--- config.mk ---
export PLATFORM = ihp-sg13g2
export DESIGN_NAME = mem_wb_skid
export DESIGN_NICKNAME = d
export VERILOG_FILES = /design/src/rtl/mem_wb_skid.sv
export SDC_FILE = /design/constraint.sdc
export NUM_CORES = 1
export LEC_CHECK = 0
export ABC_AREA = 1
export BUFFER_PORTS_ARGS = -buffer_cell sg13g2_buf_2
export CAP_MARGIN = 20
export CORE_UTILIZATION = 25
export DETAILED_ROUTE_END_ITERATION = 10
export PLACE_DENSITY = 0.51
export SKIP_CTS_REPAIR_TIMING = 1
export SLEW_MARGIN = 20
export SYNTH_ARGS = -nofsm -noshare
export SYNTH_HDL_FRONTEND = slang
export SYNTH_SLANG_ARGS = --single-unit
--- constraint.sdc ---
create_clock -name clk -period 1.8 [get_ports clk]
set_clock_uncertainty 0.2 [all_clocks]
set_input_delay 0.18 -clock clk [delete_from_list [all_inputs] [get_ports clk]]
set_output_delay 0.18 -clock clk [all_outputs]
set_load 0.01 [all_outputs]
--- src/rtl/mem_wb_skid.sv ---
// MEM/WB pipeline register with a one-entry skid buffer so upstream can keep
// streaming while downstream stalls; also counts back-pressured cycles.
module mem_wb_skid #(
    parameter int DATA_W      = 64,
    parameter int IDX_W       = 5,
    parameter int CNT_W       = 16,
    parameter bit X0_SUPPRESS = 1'b1
) (
    input  logic              clk,
    input  logic              rst,
    input  logic              flush,
    input  logic              in_valid,
    output logic              in_ready,
    input  logic [DATA_W-1:0] raddr_i,
    input  logic [DATA_W-1:0] result_i,
    input  logic [IDX_W-1:0]  rd_idx_i,
    input  logic              wb_i,
    input  logic              rmem_i,
    input  logic              wmem_i,
    output logic              out_valid,
    input  logic              out_ready,
    output logic [DATA_W-1:0] raddr_o,
    output logic [DATA_W-1:0] result_o,
    output logic [IDX_W-1:0]  rd_idx_o,
    output logic              wb_o,
    output logic              rmem_o,
    output logic              wmem_o,
    output logic [1:0]        occ,
    output logic [CNT_W-1:0]  stall_cnt
);

    typedef struct packed {
        logic [DATA_W-1:0] raddr;
        logic [DATA_W-1:0] result;
        logic [IDX_W-1:0]  rd_idx;
        logic              wb;
        logic              rmem;
        logic              wmem;
    } entry_t;

    typedef enum logic [1:0] {
        EMPTY = 2'd0,
        ONE   = 2'd1,
        FULL  = 2'd2
    } state_t;

    localparam logic [CNT_W-1:0] CNT_MAX = '1;

    state_t state;
    entry_t main_q;
    entry_t skid_q;
    entry_t in_beat;
    logic   in_fire;
    logic   out_fire;

    assign in_beat  = '{raddr: raddr_i, result: result_i, rd_idx: rd_idx_i,
                        wb: wb_i, rmem: rmem_i, wmem: wmem_i};
    assign out_valid = (state != EMPTY);
    assign in_ready  = (state != FULL) && !flush;
    assign in_fire   = in_valid && in_ready;
    assign out_fire  = out_valid && out_ready;

    // NOTE: occ gets a default before the case so no path leaves it unassigned (no latch).
    always_comb begin
        occ = 2'd0;
        case (state)
            ONE:     occ = 2'd1;
            FULL:    occ = 2'd2;
            default: occ = 2'd0;
        endcase
    end

    always_ff @(posedge clk) begin
        if (!rst) begin
            // NOTE: data registers are reset as well, because raddr_o/result_o stay visible while idle.
            state     <= EMPTY;
            main_q    <= '0;
            skid_q    <= '0;
            stall_cnt <= '0;
        end else begin
            // NOTE: non-blocking updates, so every branch below sees pre-edge state and counters.
            if (out_valid && !out_ready && stall_cnt != CNT_MAX)
                stall_cnt <= stall_cnt + 1'b1;

            if (flush) begin
                state <= EMPTY;
            end else begin
                case (state)
                    EMPTY: begin
                        if (in_fire) begin
                            main_q <= in_beat;
                            state  <= ONE;
                        end
                    end
                    ONE: begin
                        if (in_fire && out_fire) begin
                            main_q <= in_beat;
                        end else if (in_fire) begin
                            skid_q <= in_beat;
                            state  <= FULL;
                        end else if (out_fire) begin
                            state <= EMPTY;
                        end
                    end
                    FULL: begin
                        if (out_fire) begin
                            main_q <= skid_q;
                            state  <= ONE;
                        end
                    end
                    default: state <= EMPTY;
                endcase
            end
        end
    end

    assign raddr_o  = main_q.raddr;
    assign result_o = main_q.result;
    assign rd_idx_o = main_q.rd_idx;
    // x0 is hardwired zero, so a write to it is dropped here rather than in the regfile.
    assign wb_o     = out_valid && main_q.wb && !(X0_SUPPRESS && (main_q.rd_idx == '0));
    assign rmem_o   = out_valid && main_q.rmem;
    assign wmem_o   = out_valid && main_q.wmem;

endmodule

* Word level (Yosys, flattened, before mapping)
Cells that the tools add are included.
** Word-level totals
- Logic and storage cells :: 59
- Register bits :: 290
- Bits of input ports :: 141
- Output and inout bits :: 156
** Cells by class
- Reductions and logical operators :: 21
- Add/sub/neg operators :: 1
- Equality and inequality tests :: 9
- Muxes and demuxes :: 11
- Bitwise gates (word level) :: 3
** Operator list (number)
- two-way mux 136 bit :: 3
- case mux 136 bit (3 select lines) :: 1
- adder 16 x 1 -> 16 bit (second input constant) :: 1
- inequality test 16 bit (second input constant) :: 1
- logical AND 1 bit :: 10
- two-way mux 2 bit :: 5
- inequality test 2 bit (second input constant) :: 5
- AND reduction 4 bit :: 2
- case mux 2 bit (3 select lines) :: 1
- zero test 5 bit :: 1
- AND reduction 5 bit :: 1
- case mux 2 bit (2 select lines) :: 1
- zero test 1 bit :: 3
- inequality test 3 bit (second input constant) :: 1
- inverter 1 bit :: 3
- nonzero test 3 bit :: 1
- == test 2 x 1 -> 1 bit (second input constant) :: 1
- == test 2 bit (second input constant) :: 1
- zero test 2 bit :: 1
- nonzero test 2 bit :: 1
- OR reduction 2 bit :: 1

* Logic depth before layout (Yosys ltp)
Gate-level depths: netlist of the first run.
- Depth in word-level cells :: 6
- Depth in mapped cells :: 12
- Depth with buffers taken out :: 11

* Worst setup path before layout of the first run
OpenSTA, ideal clock, no wires.
- Path type :: register -> register
- Start :: register stall_cnt[1]
- End :: register stall_cnt[9]
- Cell stages (with the launch flop) :: 13
- Library setup time :: 0.118 ns
- Setup slack :: -0.074 ns
- Buffers on the path :: 1
- Period minus slack after synthesis :: 1.874 ns
- Arrival time :: 1.556 ns
- Required time :: 1.482 ns
- Cell sequence :: dfrbpq_1 > nand2_2 > nor3_2 > nand4_1 > nor3_2 > nand4_1 > nor3_2 > nand3_1 > buf_4 > nand2_2 > inv_8 > nor2_2 > nor2_1
** On the way
- Cells in the longest elaborated chain, start to end :: 2
- Elaborated cells on any way between the ends :: 3
- Classes of those cells :: 1 x add/sub; 1 x eq/ne; 1 x reduce/logical
** Ends and longest elaborated chain
- from (decl) :: line 29 : output logic [CNT_W-1:0] stall_cnt
- from (signal assigned) :: line 83 : stall_cnt <= stall_cnt + 1'b1;
- parallel branches: the longest is 2 deep, another holds adder 16 x 1 -> 16 bit
Parallel ways; which one is timed is not known.
A chain may end at the register's enable or synchronous reset.

* Worst setup path after layout of the first run
- Start :: register stall_cnt[1]
- End :: register stall_cnt[13]
The elaborated chain is that of the path after synthesis.

==> results of run 1 <==
## worst min-delay path, stage by stage
cell and delay, ps:
buf_2 70, nand2_2 50, a22oi_1 60, a22oi_1 70
nor2_1 40
## synthesized netlist by cell type (all sizes together)
cell type,instances,area share (%)
inv,153,3.4
nand4,3,0.13
xnor2,12,0.69
nor3,4,0.23
buf,260,7.7
a22oi,3,0.13
nand3,16,0.58
nor2b,2,0.072
tiehi,1,0.029
o21ai,276,9.9
a21oi,415,15
nand2b,3,0.11
dfrbpq,290,56
nor2,167,4.9
nand2,25,0.75
## sequential cells by signal (all words and copies together) (netlist names)
| name | cells |
|---|---|
| state | 2 |
| raddr_o | 64 |
| skid_q | 136 |
| main_q | 3 |
| result_o | 64 |
| rd_idx_o | 5 |
| stall_cnt | 16 |
## cell type report
cell class / count / area share (%)
clock buffers: 50 / 6.53
repair buffers: 688 / 20.5
flip-flops and latches: 290 / 40.9
inverters: 153 / 2.44
multi-input cells: 926 / 23.6
tie cells: 290 / 6.06
## stage by stage
step | hold slack (ps) | util (%)
floorplan | 69.3 | -
global placement | 78.1 | 30.2
detailed placement | 82.2 | 30.2
CTS | -146 | 32.5
global route | 29.9 | 35.0
finish | 33.4 | 35.0
## power breakdown
part / internal (uW) / switching (uW)
Clock: 4040 / 2050
Sequential: 8980 / 70.5
Combinational: 490 / 530
Total: 13500 / 2650
## kinds of logic (layout without fill, tap and decap cells)
group,after synthesis,count (layout),synth area share (%)
buffers and inverters,413,891,11.0
and+or+nand+nor,220,220,6.81
DFF,290,290,56.4
other,1,290,0.0288
xor gates and xnor gates,12,12,0.692
AOI/OAI and AO/OA,694,694,25.0
## cell usage in the layout, fill, tap and decap left out, types with 3 or more instances in the layout
master,n
xnor2_1,12
inv_1,151
nand4_1,3
dfrbpq_1,286
a22oi_1,3
dfrbpq_2,4
nand2b_1,3
buf_4,9
nor2_2,12
nand2_2,4
nor2_1,155
buf_1,213
buf_2,315
nand3_1,16
buf_16,51
tiehi,290
dlygate4sd3_1,138
nor3_2,3
o21ai_1,276
buf_8,12
nand2_1,21
a21oi_1,415
## routing by layer
metal,vias to the layer above,share of wire [%],track usage (%)
Metal3,75,53,11.8
Metal1,6788,-,-
Metal4,3,0.51,0.00341
Metal2,5386,46,12.2
Metal5,-,0.047,0
## path summary, 6_finish.rpt
kind | from | end | slack [ps] | depth (start not counted)
worst min register to register | skid_q[85] | skid_q[85] | 90 | 2
worst max register to register | stall_cnt[1] | stall_cnt[13] | -70 | 13
worst max-delay path | stall_cnt[1] | stall_cnt[13] | -70 | 13
worst min-delay path | in_valid | state[0] | 30 | 5
==> run summary, run 1 <==
Pre-CTS setup slack: -141 ps
Register area: 14,200 um^2
Critical Path Fanout Max: 5
Placed cell areas: 30,000 um^2
Worst stage delay on the critical path: 190 ps
Pin count of the biggest net entering global routing: 9
DRC viols: 0
Crit share post-route: 104%
Die area: 124,000 um^2
Hold Path Class: in2reg
Vias per cell: 5.11
Crit end category: flop
Final Cell Area: 34,800 um^2
RD Place Congestion: 0.568
Pins over their fanout limit: 0
PwrDens: 465 nW/um^2
P&R area growth vs syn: 38.0%
# H-tree levels: 3
Leakage: 4.24 uW
Via total after detailed routing: 12,300
Detailed Routing Iterations Pass 1: 4
Max Cap Viol: 0
Violated checks: negative setup slack
Port bufs: 296
Final number of hold-violating endpoints: 0
Clock Pin Slew Worst Setup and Hold Paths: 30 ps
Routed wire per std cell: 24.7 um
Critical Path AT: 1820 ps
Slowest CP cell: dfrbpq_2
Die span in y: 352 um
Sequential area share after synthesis: 56.4%
Crit-path leading delay family: simple AND/OR/NAND/NOR gates
Num CTS Buffers: 46
Layout cell share with drive strength beyond 1: 17.2%
Initial DRC Count: 370
Slew Viols, Final: 0
# Taps: 0
VDD IR max: 7.26 mV
Post-synthesis cell count: 1,630
Total clock sinks: 290
Power, Total: 16,200 uW
First-pass GRT wire length: 86.3 mm
RSZ-0062 raised after global routing: yes
Final setup margin: -69.4 ps
Initial core utilization: 25.3%
Worst Max-Slew Pin Slew: 247 ps
Metal3 wire len: 31.5 mm
DRT Wirelength: 59.3 mm
Worst-path cell chain: nand2_2 -> nor3_2 -> nand4_1 -> nor3_2 -> nand4_1 -> buf_2 -> nor3_2 -> nand3_1 -> nand2_2 -> buf_8 -> buf_1 -> nand2_1 -> a21oi_1
Final net count: 2,536
Placed Cells: 2,191
Worst-Skew Late Latency: 280 ps
Yosys cell types: 23
CP startpoint kind: flop
Routed Antenna Nets: 0
Total grt overflow: 0
Synthesized flop and latch total: 290
Core ar.: 99,400 um^2
Non-filler cells, final: 2,397
Filler cells: 6,446
CTS tree: done
Initial antenna violation count: 0
Final setup TNS: -574 ps
Avg Synthesized Cell Area: 15.4 um^2
Post-DP HPWL: 47.0 mm
Wl on Metal2: 27.4 mm
Ant. Diodes: 0
Global Route Usage Sum: 6.01%
YS warnings: 1
# setup viols final: 14
Status: complete, but fails checks
Metal4 Routed Length: 305 um
Critical path's most frequent cell: nor3_2
Number of global-route vias before repair: 12,500
Relative slew slack: 90.1%
Fmax: 0.535 GHz
Root Buffer: buf_16
Num rows: 83
Multi-input gate area: 8210 um^2
Clk buf depth: 3
Worst path required time: 1750 ps
Buf/Inv on CP: 3
Kind of critical path: reg2reg
Die X: 352 um
Post-Syn Area: 25,200 um^2
I/O Pins: 297
Minimum clock period: 1870 ps
(Power assumes the default switching activity.)
==> run 2: changes to the inputs <==
--- a/config.mk
+++ b/config.mk
@@ -8,6 +8,7 @@
 export ABC_AREA = 1
 export BUFFER_PORTS_ARGS = -buffer_cell sg13g2_buf_2
 export CAP_MARGIN = 20
+export CORE_MARGIN = 18
 export CORE_UTILIZATION = 25
 export DETAILED_ROUTE_END_ITERATION = 10
 export PLACE_DENSITY = 0.51
==> run summary, run 2 (synthesis gave the netlist of run 1 again) <==
Register area: 14,200 um^2 (about the same)
Relative slew slack: 91.0% (was 90.1%)
Minimum clock period: 1820 ps (was 1870 ps)
Pin count of the biggest net entering global routing: 9 (unchanged)
PwrDens: 466 nW/um^2 (was 465 nW/um^2)
Hold EP: state[0] (unchanged)
Total clock sinks: 290 (unchanged)
Pins over their fanout limit: 0 (unchanged)
Hold Path Depth: 5 (unchanged)
Slew Viols, Final: 0 (unchanged)
Initial core utilization: 25.3% (unchanged)
Status: complete, but fails checks (unchanged)
# Taps: 0 (unchanged)
CTS tree: done (unchanged)
First-pass GRT wire length: 86.1 mm (was 86.3 mm)
Clk buf depth: 3 (unchanged)
Final setup margin: -15.8 ps (was -69.4 ps)
Total grt overflow: 0 (unchanged)
Flip-flop count of the largest register after layout: 136 (unchanged)
Routed Antenna Nets: 0 (unchanged)
Worst hold slack: 50.5 ps (was 33.4 ps)
Via total after detailed routing: 12,200 (was 12,300)
Core ar.: 99,400 um^2 (unchanged)
P&R area growth vs syn: 37.8% (was 38.0%)
Worst path required time: 1760 ps (was 1750 ps)
Num rows: 83 (unchanged)
Top reg by flops: skid_q (unchanged)
Die X: 353 um (was 352 um)
Critical Path Fanout Max: 7 (was 5)
Hold Startpoint: in_valid (unchanged)
RSZ-0062 raised after global routing: yes (unchanged)
Num CTS Buffers: 46 (unchanged)
Flop2flop setup slack: -20 ps (was -70 ps)
Final net count: 2,527 (was 2,536)
Commonest non-fill, non-tap cell in the layout: a21oi_1 (unchanged)
Fmax: 0.551 GHz (was 0.535 GHz)
DRT Wirelength: 58.3 mm (was 59.3 mm)
Initial DRC Count: 331 (was 370)
Vias per cell: 5.09 (was 5.11)
# setup viols final: 5 (was 14)
Power, Total: 16,200 uW (about the same)
Global Route Usage Sum: 5.90% (was 6.01%)
FF-to-FF path depth: 12 (was 13)
I/O Pins: 297 (unchanged)
Initial antenna violation count: 0 (unchanged)
Final number of hold-violating endpoints: 0 (unchanged)
Layout cell share with drive strength beyond 1: 17.9% (was 17.2%)
Multi-input gate area: 8230 um^2 (was 8210 um^2)
CP startpoint kind: flop (unchanged)
Number of global-route vias before repair: 12,500 (about the same)
Die area: 125,000 um^2 (was 124,000 um^2)
Worst-Skew Late Latency: 280 ps (about the same)
RD Place Congestion: 0.572 (was 0.568)
Die span in y: 353 um (was 352 um)
Crit share post-route: 101% (was 104%)
Post-DP HPWL: 46.2 mm (was 47.0 mm)
Hold Path Class: in2reg (unchanged)
# H-tree levels: 3 (unchanged)
Leakage: 4.24 uW (about the same)
RR Startpoint: stall_cnt[0] (was stall_cnt[1])
Critical Path AT: 1780 ps (was 1820 ps)
Violated checks: negative setup slack (unchanged)
Routed wire per std cell: 24.4 um (was 24.7 um)
VDD IR max: 11.8 mV (was 7.26 mV)
Kind of critical path: reg2reg (unchanged)
Filler cells: 6,494 (was 6,446)
Port bufs: 296 (unchanged)
Most frequent cells in the layout: a21oi_1 (413), buf_2 (330), tiehi (290) (was a21oi_1 (415), buf_2 (315), tiehi (290))
Worst Max-Slew Pin Slew: 225 ps (was 247 ps)
Root Buffer: buf_16 (unchanged)
R2r endpoint: stall_cnt[9] (was stall_cnt[13])
DRC viols: 0 (unchanged)
Ant. Diodes: 0 (unchanged)
Max Cap Viol: 0 (unchanged)
Clock Pin Slew Worst Setup and Hold Paths: 30 ps (about the same)
Detailed Routing Iterations Pass 1: 4 (unchanged)
Crit end category: flop (unchanged)
[run 2: how the worst max path moves through the flow]
| stage | from | endpoint | slack, ps |
|---|---|---|---|
| floorplan | stall_cnt[1] | stall_cnt[9] | -30 |
| global placement | stall_cnt[1] | stall_cnt[5] | 40 |
| detailed placement | stall_cnt[2] | stall_cnt[2] | -40 |
| CTS | stall_cnt[2] | stall_cnt[2] | -60 |
| global route | stall_cnt[0] | stall_cnt[9] | -150 |
| finish | stall_cnt[0] | stall_cnt[9] | -20 |
[run 2: power by group]
part           total (uW)  internal, uW  switching [uW]
clock network        6100          4040            2060
registers            9040          8970            66.8
logic                1010           485             525
total               16200         13500            2650
[run 2: layout make-up]
class / count / share of cell area, %
timing repair buffer: 679 / 20.3
sequential: 290 / 41.0
multi-input combinational: 926 / 23.7
tie: 290 / 6.07
inverter: 153 / 2.44
clock buffer: 50 / 6.54
[run 2: metrics by stage]
| stage | setup TNS [ps] | cells | utilization, % | worst slack, ps | cell area [um^2] |
|---|---|---|---|---|---|
| 2_1_floorplan | -432 | 1919 | - | -32.9 | 27300 |
| 3_3_place_gp | 0 | 2191 | 30.2 | 44.5 | 30000 |
| 3_5_place_dp | -184 | 2191 | 30.2 | -44.5 | 30000 |
| 4_1_cts | -262 | 2241 | 32.5 | -58.9 | 32300 |
| 5_1_grt | -1850 | 2388 | 34.9 | -151 | 34700 |
| 6_report | -33.1 | 2388 | 34.9 | -15.8 | 34700 |
[run 2: critical path, cell delays in order, from the launching register on]
cell      delay, ps
dfrbpq_2        180
nand2_2          80
nor3_2          120
nand4_1         180
nor3_2          130
nand4_1         170
nor3_2          130
nand3_1         130
buf_4           110
buf_8            80
nand3_1          40
nand2_1          80
nor2_1           60
[run 2: per-layer routing]
metal   up-vias  GRT usage (%)  wire (um)
Metal5        -              0          0
Metal3       45           11.4      30700
Metal2     5349           12.2      27300
Metal4        0         0.0101        207
Metal1     6766              -          -
==> run 3: changes to the inputs <==
==> constraint.sdc (replaced) <==
create_clock -name clk -period 1.51 [get_ports clk]
set_clock_uncertainty 0.2 [all_clocks]
set_input_delay 0.151 -clock clk [delete_from_list [all_inputs] [get_ports clk]]
set_output_delay 0.151 -clock clk [all_outputs]
set_load 0.01 [all_outputs]
==> run summary, run 3 (synthesis gave the netlist of run 1 again) <==
Relative slew slack: 92.6% (was 91.0%)
FF-to-FF path depth: 12 (unchanged)
Hold Path Depth: 6 (was 5)
Vias per cell: 5.05 (was 5.09)
Final setup margin: -202 ps (was -15.8 ps)
# Taps: 0 (unchanged)
Worst path required time: 1470 ps (was 1760 ps)
Global Route Usage Sum: 5.93% (was 5.90%)
Top reg by flops: skid_q (unchanged)
Pins over their fanout limit: 0 (unchanged)
Worst-Skew Late Latency: 280 ps (about the same)
I/O Pins: 297 (unchanged)
Initial DRC Count: 385 (was 331)
Ant. Diodes: 0 (unchanged)
Port bufs: 296 (unchanged)
PwrDens: 524 nW/um^2 (was 466 nW/um^2)
Most frequent cells in the layout: a21oi_1 (412), buf_2 (350), tiehi (290) (was a21oi_1 (413), buf_2 (330), tiehi (290))
Metal4 Routed Length: 326 um (was 207 um)
Layout cell share with drive strength beyond 1: 22.0% (was 17.9%)
Crit share post-route: 113% (was 101%)
RD Place Congestion: 0.570 (was 0.572)
Routed Antenna Nets: 0 (unchanged)
DRT Wirelength: 59.3 mm (was 58.3 mm)
Max Cap Viol: 0 (unchanged)
Leakage: 4.17 uW (was 4.24 uW)
Final setup TNS: -2540 ps (was -33.1 ps)
Post-Route Utilization: 37.3% (was 34.9%)
Die X: 353 um (unchanged)
Non-filler cells, final: 2,445 (was 2,388)
Wl on Metal2: 27.7 mm (was 27.3 mm)
Minimum clock period: 1710 ps (was 1820 ps)
Total grt overflow: 0 (unchanged)
First-pass GRT wire length: 86.7 mm (was 86.1 mm)
Detailed Routing Iterations Pass 1: 4 (unchanged)
Root Buffer: buf_16 (unchanged)
Slew Viols, Final: 0 (unchanged)
Via total after detailed routing: 12,300 (was 12,200)
Number of global-route vias before repair: 12,800 (was 12,500)
Worst Max-Slew Pin Slew: 185 ps (was 225 ps)
# H-tree levels: 3 (unchanged)
Total clock sinks: 290 (unchanged)
Critical Path AT: 1670 ps (was 1780 ps)
Num CTS Buffers: 46 (unchanged)
Die span in y: 353 um (unchanged)
CP startpoint kind: flop (unchanged)
Pin count of the biggest net entering global routing: 9 (unchanged)
# setup viols final: 16 (was 5)
Placed Cells: 2,230 (was 2,191)
Routed wire per std cell: 24.3 um (was 24.4 um)
Fmax: 0.584 GHz (was 0.551 GHz)
Violated checks: negative setup slack (unchanged)
Clk buf depth: 3 (unchanged)
Hold Path Class: in2reg (unchanged)
Commonest non-fill, non-tap cell in the layout: a21oi_1 (unchanged)
Worst hold slack: 75.0 ps (was 50.5 ps)
Flip-flop count of the largest register after layout: 136 (unchanged)
CTS tree: done (unchanged)
Kind of critical path: reg2reg (unchanged)
Num rows: 83 (unchanged)
P&R area growth vs syn: 47.2% (was 37.8%)
Clock Pin Slew Worst Setup and Hold Paths: 30 ps (about the same)
Critical Path Fanout Max: 8 (was 7)
Power, Total: 19,400 uW (was 16,200 uW)
Status: complete, but fails checks (unchanged)
Final number of hold-violating endpoints: 0 (unchanged)
Metal3 wire len: 31.3 mm (was 30.7 mm)
Initial core utilization: 25.3% (unchanged)
RSZ-0062 raised after global routing: yes (unchanged)
Final net count: 2,584 (was 2,527)
Die area: 125,000 um^2 (unchanged)
Core ar.: 99,400 um^2 (unchanged)
Post-DP HPWL: 46.6 mm (was 46.2 mm)
VDD IR max: 6.53 mV (was 11.8 mV)
Filler cells: 6,305 (was 6,494)
Crit end category: flop (unchanged)
Initial antenna violation count: 0 (unchanged)
DRC viols: 0 (unchanged)
-- run 3: cell count changes in the layout (fill, tap and decap cells not counted), moves of 3 or more --
cell | before | now
buf_1 | 191 | 144
buf_16 | 51 | 83
buf_2 | 330 | 350
buf_4 | 11 | 28
buf_8 | 8 | 42
inv_1 | 151 | 148
inv_2 | 1 | 4
-- run 3: worst paths after layout --
check | from | end | slack [ps]
min reg2reg | skid_q[61] | skid_q[61] | 90
max | stall_cnt[1] | stall_cnt[3] | -200
max reg2reg | stall_cnt[1] | stall_cnt[3] | -200
min | in_valid | state[0] | 70
-- run 3: through the flow --
stage | instance area, um^2 | worst slack [ps]
3_5_place_dp | 30700 | -216
3_3_place_gp | 30700 | -138
5_1_grt | 37100 | -339
4_1_cts | 33000 | -230
6_report | 37100 | -202
2_1_floorplan | 27300 | -323
-- run 3: routing by layer --
| layer | global-route usage, % | part of all wire, % | up-vias |
|---|---|---|---|
| Metal5 | 0 | 0.012 | - |
| Metal4 | 0.00337 | 0.55 | 5 |
| Metal2 | 12.0 | 47 | 5369 |
| Metal1 | - | - | 6896 |
| Metal3 | 11.7 | 53 | 79 |
-- run 3: power by group --
part	internal (uW)	switching (uW)
sequential	10700	79.6
combinational	748	659
clock	4810	2430
total	16300	3170
-- run 3: cell type report --
cell class                 count  area [um^2]  share of cell area (%)
clock buffer                  50         2270                    6.12
inverter                     153          853                    2.30
multi-input combinational    926         8240                    22.2
sequential                   290        14200                    38.4
timing repair buffer         736         9380                    25.3
tie                          290         2100                    5.68
-- run 3: critical path: stages (launching register included) --
cell and delay (ps):
dfrbpq_2 190, nand2_2 60, nor3_2 90, nand4_1 160
nor3_2 110, nand4_1 170, nor3_2 110, nand3_1 140
buf_4 130, buf_8 80, nand3_1 30, nand2_1 50
nor2_1 60
